==> src/rtl/udma_i2c_cmd_seq.sv <==
// rtl/udma_i2c_cmd_seq.sv - uDMA I2C command sequencer driving a bit-level bus controller
// Purpose: pops 32-bit commands ([31:28] opcode, [27:0] arg) and turns them into
//   START/STOP/RDBIT/WRBIT/WAIT requests for an external bit-level controller,
//   moving bytes between the uDMA tx/rx streams and the bus.
// Optional feature macro: I2C_CMD_SEQ_TIMEOUT_EN (bus-done watchdog, parameter TIMEOUT_CYC).
// Ports:
//   clk_i, rstn_i (sync, active-low), sw_rst_i (soft reset, drains tx/rx while high)
//   ext_events_i                          event pulses for WAIT_EV
//   udma_cmd_i/_valid_i/_ready_o          command channel
//   data_tx_i/_valid_i/_ready_o           tx bytes to be written on the bus
//   data_rx_o/_valid_o/_ready_i           rx bytes read from the bus
//   bus_cmd_o/_valid_o, bus_din_o         request to controller (one-cycle pulse)
//   bus_cmd_done_i, bus_dout_i, bus_al_i  controller status
//   clk_div_o                             divider for controller
//   eot_o, nack_o, err_o                  status pulses
module udma_i2c_cmd_seq #(
  parameter int NUM_EVENTS = 4,
  parameter int DIV_W      = 16,
  parameter int RPT_W      = 16
`ifdef I2C_CMD_SEQ_TIMEOUT_EN
  ,
  parameter int TIMEOUT_CYC = 65536
`endif
) (
  input  logic                  clk_i,
  input  logic                  rstn_i,
  input  logic                  sw_rst_i,
  input  logic [NUM_EVENTS-1:0] ext_events_i,
  input  logic [31:0]           udma_cmd_i,
  input  logic                  udma_cmd_valid_i,
  output logic                  udma_cmd_ready_o,
  input  logic [7:0]            data_tx_i,
  input  logic                  data_tx_valid_i,
  output logic                  data_tx_ready_o,
  output logic [7:0]            data_rx_o,
  output logic                  data_rx_valid_o,
  input  logic                  data_rx_ready_i,
  output logic [2:0]            bus_cmd_o,
  output logic                  bus_cmd_valid_o,
  input  logic                  bus_cmd_done_i,
  output logic                  bus_din_o,
  input  logic                  bus_dout_i,
  input  logic                  bus_al_i,
  output logic [DIV_W-1:0]      clk_div_o,
  output logic                  eot_o,
  output logic                  nack_o,
  output logic                  err_o
);

  localparam int EV_W = (NUM_EVENTS > 1) ? $clog2(NUM_EVENTS) : 1;

  localparam logic [3:0] OP_START = 4'h0, OP_STOP = 4'h2, OP_RD_ACK = 4'h4, OP_RD_NACK = 4'h6,
                         OP_WR = 4'h8, OP_WAIT = 4'hA, OP_RPT = 4'hC, OP_CFG = 4'hE,
                         OP_WAIT_EV = 4'h1, OP_WRB = 4'h7, OP_EOT = 4'h9;

  localparam logic [2:0] BUS_NONE = 3'd0, BUS_START = 3'd1, BUS_STOP = 3'd2,
                         BUS_RDBIT = 3'd3, BUS_WRBIT = 3'd4, BUS_WAIT = 3'd5;

  typedef enum logic [2:0] {
    S_IDLE, S_CMD_DONE, S_WAIT_EV, S_READ, S_STORE, S_GET_DATA, S_WRITE, S_DRAIN
  } state_t;

  state_t            state_q, state_d;
  logic [7:0]        bits_q, bits_d;
  logic [RPT_W-1:0]  rpt_q, rpt_d;
  logic [7:0]        data_q, data_d;
  logic              mack_q, mack_d;
  logic              ack_chk_q, ack_chk_d;
  logic [EV_W-1:0]   ev_sel_q, ev_sel_d;
  logic [DIV_W-1:0]  clk_div_q, clk_div_d;
  logic              al_q;

  logic [3:0]            opcode;
  logic [RPT_W-1:0]      rpt_arg;
  logic [(1<<EV_W)-1:0]  ev_pad;
  logic                  ev_hit;
  logic                  unused_cmd_bits;

  assign opcode          = udma_cmd_i[31:28];
  assign rpt_arg         = udma_cmd_i[RPT_W-1:0];
  assign data_rx_o       = data_q;
  assign clk_div_o       = clk_div_q;
  assign unused_cmd_bits = ^udma_cmd_i;

  // Selects beyond NUM_EVENTS read a zero-padded slot, so they never fire.
  always_comb begin
    ev_pad                 = '0;
    ev_pad[NUM_EVENTS-1:0] = ext_events_i;
    ev_hit                 = ev_pad[ev_sel_q];
  end

`ifdef I2C_CMD_SEQ_TIMEOUT_EN
  localparam int TMO_W = $clog2(TIMEOUT_CYC + 1);
  logic [TMO_W-1:0] tmo_cnt_q;
  logic             tmo_wait;
  logic             tmo_fire;
  assign tmo_wait = (state_q == S_CMD_DONE) || (state_q == S_READ) || (state_q == S_WRITE);
`endif

  always_comb begin
    state_d = state_q;  bits_d = bits_q;  rpt_d = rpt_q;  data_d = data_q;
    mack_d = mack_q;  ack_chk_d = ack_chk_q;  ev_sel_d = ev_sel_q;  clk_div_d = clk_div_q;
    udma_cmd_ready_o = 1'b0;  data_tx_ready_o = 1'b0;  data_rx_valid_o = 1'b0;
    bus_cmd_o = BUS_NONE;  bus_cmd_valid_o = 1'b0;  bus_din_o = 1'b0;
    eot_o = 1'b0;  nack_o = 1'b0;
    err_o = bus_al_i & ~al_q;

    case (state_q)
      S_IDLE: begin
        udma_cmd_ready_o = 1'b1;
        if (udma_cmd_valid_i) begin
          case (opcode)
            OP_START, OP_STOP: begin
              bus_cmd_valid_o = 1'b1;
              bus_cmd_o = (opcode == OP_START) ? BUS_START : BUS_STOP;
              bits_d = 8'd0;  state_d = S_CMD_DONE;
            end
            OP_WAIT: begin
              bus_cmd_valid_o = 1'b1;  bus_cmd_o = BUS_WAIT;
              bits_d = udma_cmd_i[7:0];  state_d = S_CMD_DONE;
            end
            OP_EOT: eot_o = 1'b1;
            OP_WAIT_EV: begin
              ev_sel_d = udma_cmd_i[24 +: EV_W];
              bits_d = udma_cmd_i[7:0];  state_d = S_WAIT_EV;
            end
            OP_RD_ACK, OP_RD_NACK: begin
              bus_cmd_valid_o = 1'b1;  bus_cmd_o = BUS_RDBIT;
              mack_d = (opcode == OP_RD_NACK);
              bits_d = 8'd8;  state_d = S_READ;
            end
            OP_WR: state_d = S_GET_DATA;
            OP_WRB: begin
              bus_cmd_valid_o = 1'b1;  bus_cmd_o = BUS_WRBIT;  bus_din_o = udma_cmd_i[7];
              data_d = udma_cmd_i[7:0];  bits_d = 8'd8;  state_d = S_WRITE;
            end
            OP_RPT: begin
              // rpt holds extra iterations; a zero count instead swallows one tx byte.
              if (rpt_arg == '0) begin
                rpt_d = '0;  state_d = S_DRAIN;
              end else begin
                rpt_d = rpt_arg - RPT_W'(1);
              end
            end
            OP_CFG: begin
              clk_div_d = udma_cmd_i[DIV_W-1:0];
              ack_chk_d = udma_cmd_i[27];
            end
            default: ;
          endcase
        end
      end
      S_CMD_DONE: begin
        if (bus_cmd_done_i) begin
          if (bits_q == 8'd0) begin
            state_d = S_IDLE;
          end else begin
            bus_cmd_valid_o = 1'b1;  bus_cmd_o = BUS_WAIT;  bits_d = bits_q - 8'd1;
          end
        end
      end
      S_WAIT_EV: begin
        if (ev_hit) begin
          if (bits_q == 8'd0) state_d = S_IDLE;
          else                bits_d  = bits_q - 8'd1;
        end
      end
      S_READ: begin
        // bits counts data bits still in flight; 0 means the master ACK slot just finished.
        if (bus_cmd_done_i) begin
          if (bits_q != 8'd0) data_d = {data_q[6:0], bus_dout_i};
          if (bits_q > 8'd1) begin
            bus_cmd_valid_o = 1'b1;  bus_cmd_o = BUS_RDBIT;  bits_d = bits_q - 8'd1;
          end else if (bits_q == 8'd1) begin
            bus_cmd_valid_o = 1'b1;  bus_cmd_o = BUS_WRBIT;  bus_din_o = mack_q;  bits_d = 8'd0;
          end else begin
            state_d = S_STORE;
          end
        end
      end
      S_STORE: begin
        data_rx_valid_o = 1'b1;
        if (data_rx_ready_i) begin
          if (rpt_q == '0) begin
            state_d = S_IDLE;
          end else begin
            rpt_d = rpt_q - RPT_W'(1);
            bus_cmd_valid_o = 1'b1;  bus_cmd_o = BUS_RDBIT;
            bits_d = 8'd8;  state_d = S_READ;
          end
        end
      end
      S_GET_DATA: begin
        data_tx_ready_o = 1'b1;
        if (data_tx_valid_i) begin
          data_d = data_tx_i;
          bus_cmd_valid_o = 1'b1;  bus_cmd_o = BUS_WRBIT;  bus_din_o = data_tx_i[7];
          bits_d = 8'd8;  state_d = S_WRITE;
        end
      end
      S_WRITE: begin
        if (bus_cmd_done_i) begin
          if (bits_q > 8'd1) begin
            data_d = {data_q[6:0], 1'b0};
            bus_cmd_valid_o = 1'b1;  bus_cmd_o = BUS_WRBIT;  bus_din_o = data_q[6];
            bits_d = bits_q - 8'd1;
          end else if (bits_q == 8'd1) begin
            bus_cmd_valid_o = 1'b1;  bus_cmd_o = BUS_RDBIT;  bits_d = 8'd0;
          end else begin
            nack_o = bus_dout_i;
            if (ack_chk_q && bus_dout_i) begin
              rpt_d = '0;  state_d = S_IDLE;
            end else if (rpt_q != '0) begin
              rpt_d = rpt_q - RPT_W'(1);  state_d = S_GET_DATA;
            end else begin
              state_d = S_IDLE;
            end
          end
        end
      end
      S_DRAIN: begin
        data_tx_ready_o = 1'b1;
        if (data_tx_valid_i) state_d = S_IDLE;
      end
      default: state_d = S_IDLE;
    endcase

`ifdef I2C_CMD_SEQ_TIMEOUT_EN
    // Watchdog: a controller that never answers is closed out with a STOP.
    tmo_fire = 1'b0;
    if (tmo_wait && !bus_cmd_done_i && (tmo_cnt_q == TMO_W'(TIMEOUT_CYC - 1))) begin
      tmo_fire = 1'b1;
      bus_cmd_valid_o = 1'b1;  bus_cmd_o = BUS_STOP;  bus_din_o = 1'b0;
      rpt_d = '0;  bits_d = 8'd0;  state_d = S_CMD_DONE;
    end
    err_o = err_o | tmo_fire;
`endif

    // Soft reset drains both streams so upstream/downstream never stall on us.
    if (sw_rst_i) begin
      data_tx_ready_o = 1'b1;
      data_rx_valid_o = 1'b1;
    end
    if (!rstn_i || sw_rst_i) begin
      udma_cmd_ready_o = 1'b0;  bus_cmd_valid_o = 1'b0;  bus_cmd_o = BUS_NONE;
      eot_o = 1'b0;  nack_o = 1'b0;  err_o = 1'b0;
    end
  end

  always_ff @(posedge clk_i) begin
    if (!rstn_i || sw_rst_i) begin
      state_q   <= S_IDLE;
      bits_q    <= '0;
      rpt_q     <= '0;
      data_q    <= '0;
      mack_q    <= 1'b0;
      ack_chk_q <= 1'b0;
      ev_sel_q  <= '0;
      clk_div_q <= DIV_W'('h100);
      al_q      <= 1'b0;
    end else begin
      state_q   <= state_d;
      bits_q    <= bits_d;
      rpt_q     <= rpt_d;
      data_q    <= data_d;
      mack_q    <= mack_d;
      ack_chk_q <= ack_chk_d;
      ev_sel_q  <= ev_sel_d;
      clk_div_q <= clk_div_d;
      al_q      <= bus_al_i;
    end
  end

`ifdef I2C_CMD_SEQ_TIMEOUT_EN
  always_ff @(posedge clk_i) begin
    if (!rstn_i || sw_rst_i || bus_cmd_valid_o || !tmo_wait) tmo_cnt_q <= '0;
    else if (!bus_cmd_done_i)                                tmo_cnt_q <= tmo_cnt_q + TMO_W'(1);
  end
`endif

endmodule

==> config.mk <==
export PLATFORM = ihp-sg13g2
export DESIGN_NAME = udma_i2c_cmd_seq
export DESIGN_NICKNAME = d
export VERILOG_FILES = /design/src/rtl/udma_i2c_cmd_seq.sv
export SDC_FILE = /design/constraint.sdc
export NUM_CORES = 1
export LEC_CHECK = 0
export BUFFER_PORTS_ARGS = -buffer_cell sg13g2_buf_2
export CAP_MARGIN = 40
export CORE_ASPECT_RATIO = 0.75
export CORE_MARGIN = 22
export CORE_UTILIZATION = 58
export CTS_BUF_LIST = sg13g2_buf_16
export DETAILED_ROUTE_END_ITERATION = 6
export GPL_ROUTABILITY_DRIVEN = 0
export PLACE_DENSITY = 0.94
export SLEW_MARGIN = 20
export SYNTH_ARGS = -nofsm -noshare
export SYNTH_HDL_FRONTEND = slang
export SYNTH_SLANG_ARGS = --single-unit
==> constraint.sdc <==
create_clock -name clk_i -period 1.9 [get_ports clk_i]
set_input_delay 0.475 -clock clk_i [delete_from_list [all_inputs] [get_ports clk_i]]
set_output_delay 0.475 -clock clk_i [all_outputs]
set_load 0.03 [all_outputs]
==> flow_summary.yaml, run 1 <==
cts:
  clock_sinks: 56
  cts_tree: "done"
  cts.path.max_buffers: 2
  htree_levels: 3
  clkLatencyLatePin_ns: 0.16
  clockRootBuffer: "buf_16"
  clk_pin_slew_worst_paths_ns: 0.02
  cts_buffers: 9
  cts_hold_buffers: 0
critical_path:
  crit_fanout: 5
  rr_endpoint: "bits_q[6]$_SDFFE_PP0P_"
  critPathKind: "reg -> out"
  worst_setup_path_end_kind: "primary output"
  crit_chain: "nor4_2 > and3_1 > nand2b_1 > nor2_1 > o21ai_1 > a21oi_1 > buf_2"
  r2r_cells: 9
  required_ns: 1.42
  cp.arrival_ns: 1.36
  cpMaxStageDelayCell: "and3_1"
  reg2reg_slack_ns: 0.17
  start_kind: "flop"
  rr_startpoint: "state_q[2]$_SDFFE_PP0P_"
  slowest_delay_ns: 0.26
detailed_routing:
  dr.first_iter.drc_count: 506
  dr_wl_metal3_um: 9190
  wl_per_cell_um: 27.3
  vias: 5040
  vias_per_cell: 6.66
  postRouteAntennaNets: 0
  wl_um: 20700
  wl_metal4_um: 1540
  drc: 0
  drtPass1Iterations: 5
  drt-metal2-wl_um: 9800
worst_hold_path:
  hold_start: "clk_div_o[11]$_SDFFE_PP0P_"
  min_to: "clk_div_o[11]$_SDFFE_PP0P_"
  hold_depth: 2
  hold_class: "reg -> reg"
sta:
  drv_slew: 0
  hold_viol: 0
  setup_viol: 0
  fin_crit_sh: 0.966
  setup_tns_ns: 0
  timing.fmax_mhz: 545
  fin_crit_ns: 1.84
  skew_ns: 0.00315
  maxSlewHeadroom: 0.866
  worstMarginPinSlew_ns: 0.337
  drv_fanout: 0
synthesis:
  ys_ff_latch: 56
  synth_flop_cell: "dfrbpq_1"
  syn_inst: 605
  syn_area_sq_um: 8080
  ys_seq_area_frac: 0.340
  syn_avg_cell_area_sq_um: 13.3
  yosys.cell_types.count: 34
  yosys_warnings: 1
grt:
  grt_usage: 0.103
  antenna_found_initial: 0
  grt.overflow.total: 0
  grt_max_degree: 9
  grt_pass1_vias: 4920
  grt_pass1_wl_um: 32100
placed_design:
  dp_hpwl_um: 16300
  placed_area_sq_um: 9060
  portBuffers: 78
layout:
  n_antenna_cell: 0
  postLayoutCellArea_sq_um: 9540
  seqCellArea_sq_um: 2750
  drive_gt1_frac: 0.152
  fillers: 676
  final_nets: 812
  syn2layout_area_growth_pct: 18.2
  multi_input_area_sq_um: 4630
floorplan:
  die_y_um: 146
  start_util: 0.605
  core_sq_um: 13400
  n_tap_cell: 0
  rows: 26
  ios: 88
  dieArea_sq_um: 26400
  die_w_um: 180
power_and_ir_drop:
  ir_drop_mv: 5.23
  power.density_nw_per_um2: 342
  p_total_mw: 3.26
  leakagePower_nw: 286
status:
  status: "completed"
flow_run:
  maxCapViolCount: 0
what timing repair did:
action / 4_1_cts / 5_1_grt
setup buffers: 0 / 3
pin swaps: 0 / 2
resized for setup: 3 / 8
setup endpoints to repair: 2 / 5
cloned: 0 / 0
synthesized netlist by cell type, types with 13 or more instances:
cell,instances,area share
a21oi_1,63,0.071
a22oi_1,30,0.040
and2_1,23,0.026
buf_1,31,0.028
buf_2,16,0.018
dfrbpq_1,56,0.34
inv_1,17,0.011
mux2_1,16,0.036
nand2_1,68,0.061
nand2b_1,27,0.030
nand3_1,22,0.025
nand4_1,13,0.018
nor2_1,45,0.040
nor3_1,23,0.026
o21ai_1,54,0.061
power by group:
group	total, mW	switching [mW]	internal (mW)
registers	1.65	0.0177	1.63
logic	0.591	0.373	0.218
clock network	1.03	0.339	0.689
critical path, delay by kind of cell (launching register included):
family / cells / cell delay (ns)
buffers and inverters: 1 / 0.12
AO/OA/AOI/OAI: 2 / 0.19
flip-flops: 1 / 0.20
AND/OR/NAND/NOR: 4 / 0.68
registers in the layout, indices dropped and copies added (netlist names):
register,cells
clk_div_o,16
bits_q,8
ev_sel_q,2
rpt_q,16
data_rx_o,8
al_q,1
state_q,3
ack_chk_q,1
mack_q,1
stage by stage:
step                 util  hold slack (ns)  worst slack [ns]  cells
floorplan               -            0.274            0.0999    660
global placement    0.679            0.287            0.0669    745
detailed placement  0.679            0.295            0.0177    745
CTS                 0.711            0.302            0.0160    754
global route        0.715            0.313          -0.00539    757
finish              0.715            0.299            0.0637    757
worst max-delay path by stage:
stage	startpoint	slack, ns	cells past startpoint	endpoint
floorplan	rstn_i	0.1	4	eot_o
global placement	udma_cmd_i[3]	0.07	7	state_q[0]$_SDFFE_PP0P_
detailed placement	udma_cmd_i[3]	0.02	7	state_q[0]$_SDFFE_PP0P_
CTS	state_q[0]$_SDFFE_PP0P_	0.02	7	bus_cmd_o[0]
global route	bits_q[1]$_SDFFE_PP0P_	-0.005	7	bus_cmd_valid_o
finish	bits_q[1]$_SDFFE_PP0P_	0.06	7	bus_cmd_valid_o
layout by cell type (no fill, tap or decap), types with 6 or more instances in the layout:
cell and count:
tiehi 56, nand2_1 67, buf_2 85, nor2b_1 11, nor4_1 9, and2_1 21
a21o_1 8, buf_1 65, nor4_2 6, a22oi_1 30, o21ai_1 54, a21oi_1 62
inv_1 17, mux2_1 16, dfrbpq_1 54, buf_16 9, nand4_1 13, nor2_1 45
or2_1 7, nor3_1 22, nand3_1 22, nand2b_1 27, a221oi_1 12
metal layers:
layer   vias to the layer above  track usage  share of wire
Metal3                      331        0.164           0.44
Metal4                       15      0.00223          0.074
Metal2                     2271        0.254           0.47
Metal5                        -      0.00132         0.0068
Metal1                     2423            -              -
layout make-up:
class,instances,share of cell area
flip-flops and latches,56,0.288
repair buffers,151,0.132
multi-input cells,468,0.485
inverters,17,0.00970
tie cells,56,0.0426
clock buffers,9,0.0428
cell families after synthesis:
family,Yosys count,synth area share
AND/OR/NAND/NOR,278,0.310
AO/OA/AOI/OAI,167,0.206
buffers and inverters,80,0.0917
flip-flops,56,0.340
multiplexers,17,0.0407
XOR/XNOR,6,0.0108
other,1,0.000899
(Power assumes the default switching activity.)
==> inputs of run 2 (changes only) <==
--- a/config.mk
+++ b/config.mk
@@ -9,11 +9,11 @@
 export CAP_MARGIN = 40
 export CORE_ASPECT_RATIO = 0.75
 export CORE_MARGIN = 22
-export CORE_UTILIZATION = 58
+export CORE_UTILIZATION = 55
 export CTS_BUF_LIST = sg13g2_buf_16
 export DETAILED_ROUTE_END_ITERATION = 6
 export GPL_ROUTABILITY_DRIVEN = 0
-export PLACE_DENSITY = 0.94
+export PLACE_DENSITY = 0.9
 export SLEW_MARGIN = 20
 export SYNTH_ARGS = -nofsm -noshare
 export SYNTH_HDL_FRONTEND = slang
==> run 2 against run 1 <==
Against the previous run:
- flip-flop and latch count did not move
- maximum frequency barely moved
- routed wire length shrank 1.5%
- critical path depth is the same
- register-to-register slack about the same
- sequential power about the same
- worst hold slack got worse by 0.0024 ns
- clock skew decreased by 0.00074 ns
- via count shrank 1.6%
- global-route usage shrank 0.54 points
- sequential share of layout area rose by 0.13 points
- largest cell class unchanged
==> flow_summary.yaml, run 2 (synthesis gave the netlist of run 1 again) <==
layout:
  final_nets: 806
  n_antenna_cell: 0
  most-common-layout-cells: "buf_2 (85), nand2_1 (68), a21oi_1 (63), buf_1 (60)"
  mostFrequentLayoutCell: "buf_2"
  fin_util: 0.666
  syn2layout_area_growth_pct: 17.5
  stdcell_count: 751
  drive_gt1_frac: 0.152
sta:
  setup_tns_ns: 0
  fin_crit_ns: 1.84
  hold_viol: 0
  drv_fanout: 0
  worstMarginPinSlew_ns: 0.310
  hold_ws_ns: 0.297
  timing.fmax_mhz: 545
  skew_ns: 0.00241
  rsz0062_at_grt: "no"
  drv_slew: 0
  maxSlewHeadroom: 0.876
  setup_viol: 0
  fin_crit_sh: 0.966
critical_path:
  path_delay_family: "simple AND/OR/NAND/NOR gates"
  crit_chain: "nor4_2 > and4_1 > nand2_1 > and4_1 > nor3_2 > a21oi_1 > buf_2"
  worst_setup_path_end_kind: "primary output"
  slowest_delay_ns: 0.24
  cp.arrival_ns: 1.36
  start_kind: "flop"
  required_ns: 1.42
  crit_fanout: 6
  cp_num_buf_inv: 1
  critPathKind: "reg -> out"
  cpMaxStageDelayCell: "dfrbpq_1"
  crit_top_cell: "and4_1"
floorplan:
  core_sq_um: 14300
  dieArea_sq_um: 27400
  ios: 88
  rows: 27
  die_y_um: 149
  start_util: 0.567
  n_tap_cell: 0
  die_w_um: 184
cts:
  cts.path.max_buffers: 2
  cts_setup_buffers: 0
  htree_levels: 3
  cts_buffers: 9
  clockRootBuffer: "buf_16"
  cts_tree: "done"
  clk_pin_slew_worst_paths_ns: 0.02
  clkLatencyLatePin_ns: 0.16
  clock_sinks: 56
power_and_ir_drop:
  seq_power_share: 0.505
  p_sw_frac: 0.222
  clockPowerShare: 0.315
  p_comb_frac: 0.180
  leakagePower_nw: 344
  power.density_nw_per_um2: 343
  ir_drop_mv: 5.14
  net-switching-power_uw: 722
  p_int_mw: 2.53
  p_total_mw: 3.25
placed_design:
  dp_hpwl_um: 16400
  dp_cells: 742
  portBuffers: 78
status:
  status: "completed"
detailed_routing:
  dr.first_iter.drc_count: 413
  drc: 0
  wl_um: 20400
  drtPass1Iterations: 5
  wl_per_cell_um: 27.1
  postRouteAntennaNets: 0
  vias_per_cell: 6.60
  vias: 4958
grt:
  antenna_found_initial: 0
  grt.overflow.total: 0
  grt_pass1_wl_um: 31000
  grt_usage: 0.0971
  grt_max_degree: 9
  grt_pass1_vias: 4834
worst_hold_path:
  hold_class: "reg -> reg"
flow_run:
  maxCapViolCount: 0
==> run 2: power groups by stage <==
stage                     clock network (mW)  registers [mW]  logic (mW)
after floorplan                            0            1.65       0.437
after global placement                     0            1.65       0.534
after detailed placement                   0            1.66       0.553
after CTS                               1.04            1.64       0.559
after global routing                    1.08            1.64       0.625
final                                   1.03            1.64       0.586
==> run 2: cell type report <==
class                      instances  area (sq um)
clock buffer                       9           408
fill                             754          4770
inverter                          17          92.5
multi-input combinational        468          4630
sequential                        56          2740
tie                               56           406
timing repair buffer             145          1210
==> run 2: metal layers <==
layer | share of wire | global-route usage | vias to the layer above | routed length, um
Metal5 | 0.0023 | 0 | - | 47
Metal3 | 0.45 | 0.155 | 257 | 9150
Metal4 | 0.067 | 0.00605 | 9 | 1360
Metal1 | - | - | 2412 | -
Metal2 | 0.48 | 0.238 | 2280 | 9790
==> run 2: repair_timing <==
item | 4_1_cts | 5_1_grt
resized for setup | 1 | 12
hold buffers | 0 | 0
setup endpoints to repair | 2 | 5
pin swaps | 0 | 2
==> run 2: final timing paths <==
path	start	end	slack, ns	cells past startpoint
setup / recovery	rpt_q[6]$_SDFFE_PP0P_	bus_cmd_o[1]	0.06	7
hold / removal	clk_div_o[9]$_SDFFE_PP0P_	clk_div_o[9]$_SDFFE_PP0P_	0.30	2
setup reg to reg	state_q[2]$_SDFFE_PP0P_	data_rx_o[4]$_SDFFE_PP0P_	0.17	9
hold reg to reg	clk_div_o[9]$_SDFFE_PP0P_	clk_div_o[9]$_SDFFE_PP0P_	0.30	2
==> run 2: worst reg2reg max path: cells and delay by family, from the launching register on <==
kind            cells  stage delay, ns
buf+inv             4            0.68
compound gates      3            0.37
xor+xnor            1            0.23
flops               1            0.22
simple gates        1            0.11
==> run 2: stage by stage <==
step                      instance area, sq um  setup slack (ns)
after floorplan                           8480            0.0999
after global placement                    9030            0.0510
after detailed placement                  9030          -0.00876
after CTS                                 9450           0.00232
after global routing                      9490           0.00806
final                                     9490            0.0647
==> inputs of run 3 (changes only) <==
--- a/config.mk
+++ b/config.mk
@@ -7,7 +7,6 @@
 export LEC_CHECK = 0
 export BUFFER_PORTS_ARGS = -buffer_cell sg13g2_buf_2
 export CAP_MARGIN = 40
-export CORE_ASPECT_RATIO = 0.75
 export CORE_MARGIN = 22
 export CORE_UTILIZATION = 55
 export CTS_BUF_LIST = sg13g2_buf_16
==> run 3 against run 2 <==
Against the previous run:
- register-to-register slack better by 0.02 ns
- flip-flop and latch count is the same
- via count grew 0.46%
- routed wire length down 3.8%
- combinational power fell by 2%
- clock skew about the same
- count of clock-buffer cells in the layout is the same
- sequential share of layout area barely moved
- power is essentially flat
- non-clock buffer count is 2 higher
- global-route usage is 0.088 points lower
- first-iteration DRC count up 1.7%
- critical endpoint is now bus_cmd_valid_o
==> flow_summary.yaml, run 3 (synthesis gave the netlist of run 1 again) <==
grt:
  grt_usage: 0.0963
  antenna_found_initial: 0
  grt_pass1_wl_um: 30400
  grt_pass1_vias: 4758
  grt.overflow.total: 0
  grt_max_degree: 9
critical_path:
  worst_setup_path_end_kind: "primary output"
  startpoint: "rpt_q[7]$_SDFFE_PP0P_"
  r2r_cells: 10
  cpMaxStageDelayCell: "and4_1"
  required_ns: 1.42
  cp.arrival_ns: 1.35
  critPathKind: "reg -> out"
  crit_chain: "nor4_2 > and4_1 > nand2_2 > and4_1 > a221oi_1 > a21oi_1 > buf_2"
  reg2reg_slack_ns: 0.19
  rr_startpoint: "state_q[2]$_SDFFE_PP0P_"
  rr_endpoint: "bits_q[5]$_SDFFE_PP0P_"
  crit_top_cell: "and4_1"
  slowest_delay_ns: 0.23
  start_kind: "flop"
  crit_fanout: 4
worst_hold_path:
  hold_depth: 2
  min_to: "clk_div_o[5]$_SDFFE_PP0P_"
  hold_class: "reg -> reg"
  hold_start: "clk_div_o[5]$_SDFFE_PP0P_"
sta:
  hold_ws_ns: 0.297
  hold_viol: 0
  maxSlewHeadroom: 0.871
  timing.fmax_mhz: 549
  fin_crit_sh: 0.959
  skew_ns: 0.00214
  setup_tns_ns: 0
  drv_slew: 0
  worstMarginPinSlew_ns: 0.324
  rsz0062_at_grt: "no"
  fin_crit_ns: 1.82
  setup_viol: 0
  drv_fanout: 0
cts:
  clockRootBuffer: "buf_16"
  htree_levels: 3
  cts_hold_buffers: 0
  cts.path.max_buffers: 2
  clk_pin_slew_worst_paths_ns: 0.03
  clock_sinks: 56
  cts_tree: "done"
  cts_buffers: 9
  clkLatencyLatePin_ns: 0.16
  cts_setup_buffers: 0
power_and_ir_drop:
  p_sw_frac: 0.222
  ir_drop_mv: 4.25
  leakagePower_nw: 342
  p_int_mw: 2.53
  power.density_nw_per_um2: 343
  seq_power_share: 0.505
  p_comb_frac: 0.176
  net-switching-power_uw: 724
  clockPowerShare: 0.319
placed_design:
  portBuffers: 78
  dp_cells: 744
  dp_hpwl_um: 15700
detailed_routing:
  drtPass1Iterations: 5
  dr.first_iter.drc_count: 420
  wl_metal4_um: 1590
  drt-metal2-wl_um: 10100
  postRouteAntennaNets: 0
  vias: 4981
  drc: 0
  vias_per_cell: 6.61
  dr_wl_metal3_um: 7860
  wl_um: 19600
  wl_per_cell_um: 26.0
layout:
  n_antenna_cell: 0
  most-common-layout-cells: "buf_2 (80), nand2_1 (67), buf_1 (66), a21oi_1 (63), tiehi (56)"
  mostFrequentLayoutCell: "buf_2"
  stdcell_count: 753
  syn2layout_area_growth_pct: 17.6
  drive_gt1_frac: 0.145
  final_nets: 808
floorplan:
  dieArea_sq_um: 27300
  start_util: 0.570
  rows: 31
  die_y_um: 165
  core_sq_um: 14200
  die_w_um: 165
  ios: 88
  n_tap_cell: 0
flow_run:
  maxCapViolCount: 0
status:
  status: "completed"
## run 3: metrics by stage
step	utilization	power, mW	worst slack [ns]	area [sq um]
after floorplan	-	2.09	0.0999	8480
after global placement	0.638	2.19	0.112	9040
after detailed placement	0.638	2.20	0.0309	9040
after CTS	0.668	3.25	0.00531	9460
after global routing	0.670	3.36	0.00974	9500
final	0.670	3.26	0.0772	9500
## run 3: repair_timing
action | in CTS | in global routing
endpoints found under the setup margin | 3 | 4
pin swaps | 1 | 2
gates resized for setup | 1 | 9
## run 3: per-layer routing
| metal | vias up | global-route usage | part of all wire |
|---|---|---|---|
| Metal1 | 2415 | - | - |
| Metal2 | 2256 | 0.258 | 0.52 |
| Metal4 | 7 | 0.00460 | 0.081 |
| Metal3 | 303 | 0.138 | 0.40 |
| Metal5 | - | 0 | 0.0027 |
## run 3: area by class of cell
type | instances | area [sq um]
timing repair buffer | 147 | 1220
clock buffer | 9 | 408
inverter | 17 | 92.5
sequential | 56 | 2750
fill | 727 | 4670
multi-input combinational | 468 | 4630
tie | 56 | 406
## run 3: worst max-delay path: cells and delay by family, from the launching register on
kind	cells	cell delay, ns
compound gates	2	0.21
flops	1	0.22
buf+inv	1	0.13
simple gates	4	0.64
## run 3: how the worst max path moves through the flow
| stage | end | slack (ns) | cells after the start |
|---|---|---|---|
| 2_1_floorplan | eot_o | 0.1 | 4 |
| 3_3_place_gp | bits_q[5]$_SDFFE_PP0P_ | 0.11 | 10 |
| 3_5_place_dp | bits_q[5]$_SDFFE_PP0P_ | 0.03 | 10 |
| 4_1_cts | bus_cmd_o[1] | 0.005 | 7 |
| 5_1_grt | bus_din_o | 0.01 | 8 |
| 6_report | bus_cmd_valid_o | 0.08 | 7 |
## run 3: power groups by stage
| stage | sequential, mW | combinational [mW] | clock, mW |
|---|---|---|---|
| 2_1_floorplan | 1.65 | 0.437 | 0 |
| 3_3_place_gp | 1.66 | 0.531 | 0 |
| 3_5_place_dp | 1.66 | 0.548 | 0 |
| 4_1_cts | 1.64 | 0.553 | 1.05 |
| 5_1_grt | 1.65 | 0.618 | 1.10 |
| 6_report | 1.65 | 0.572 | 1.04 |
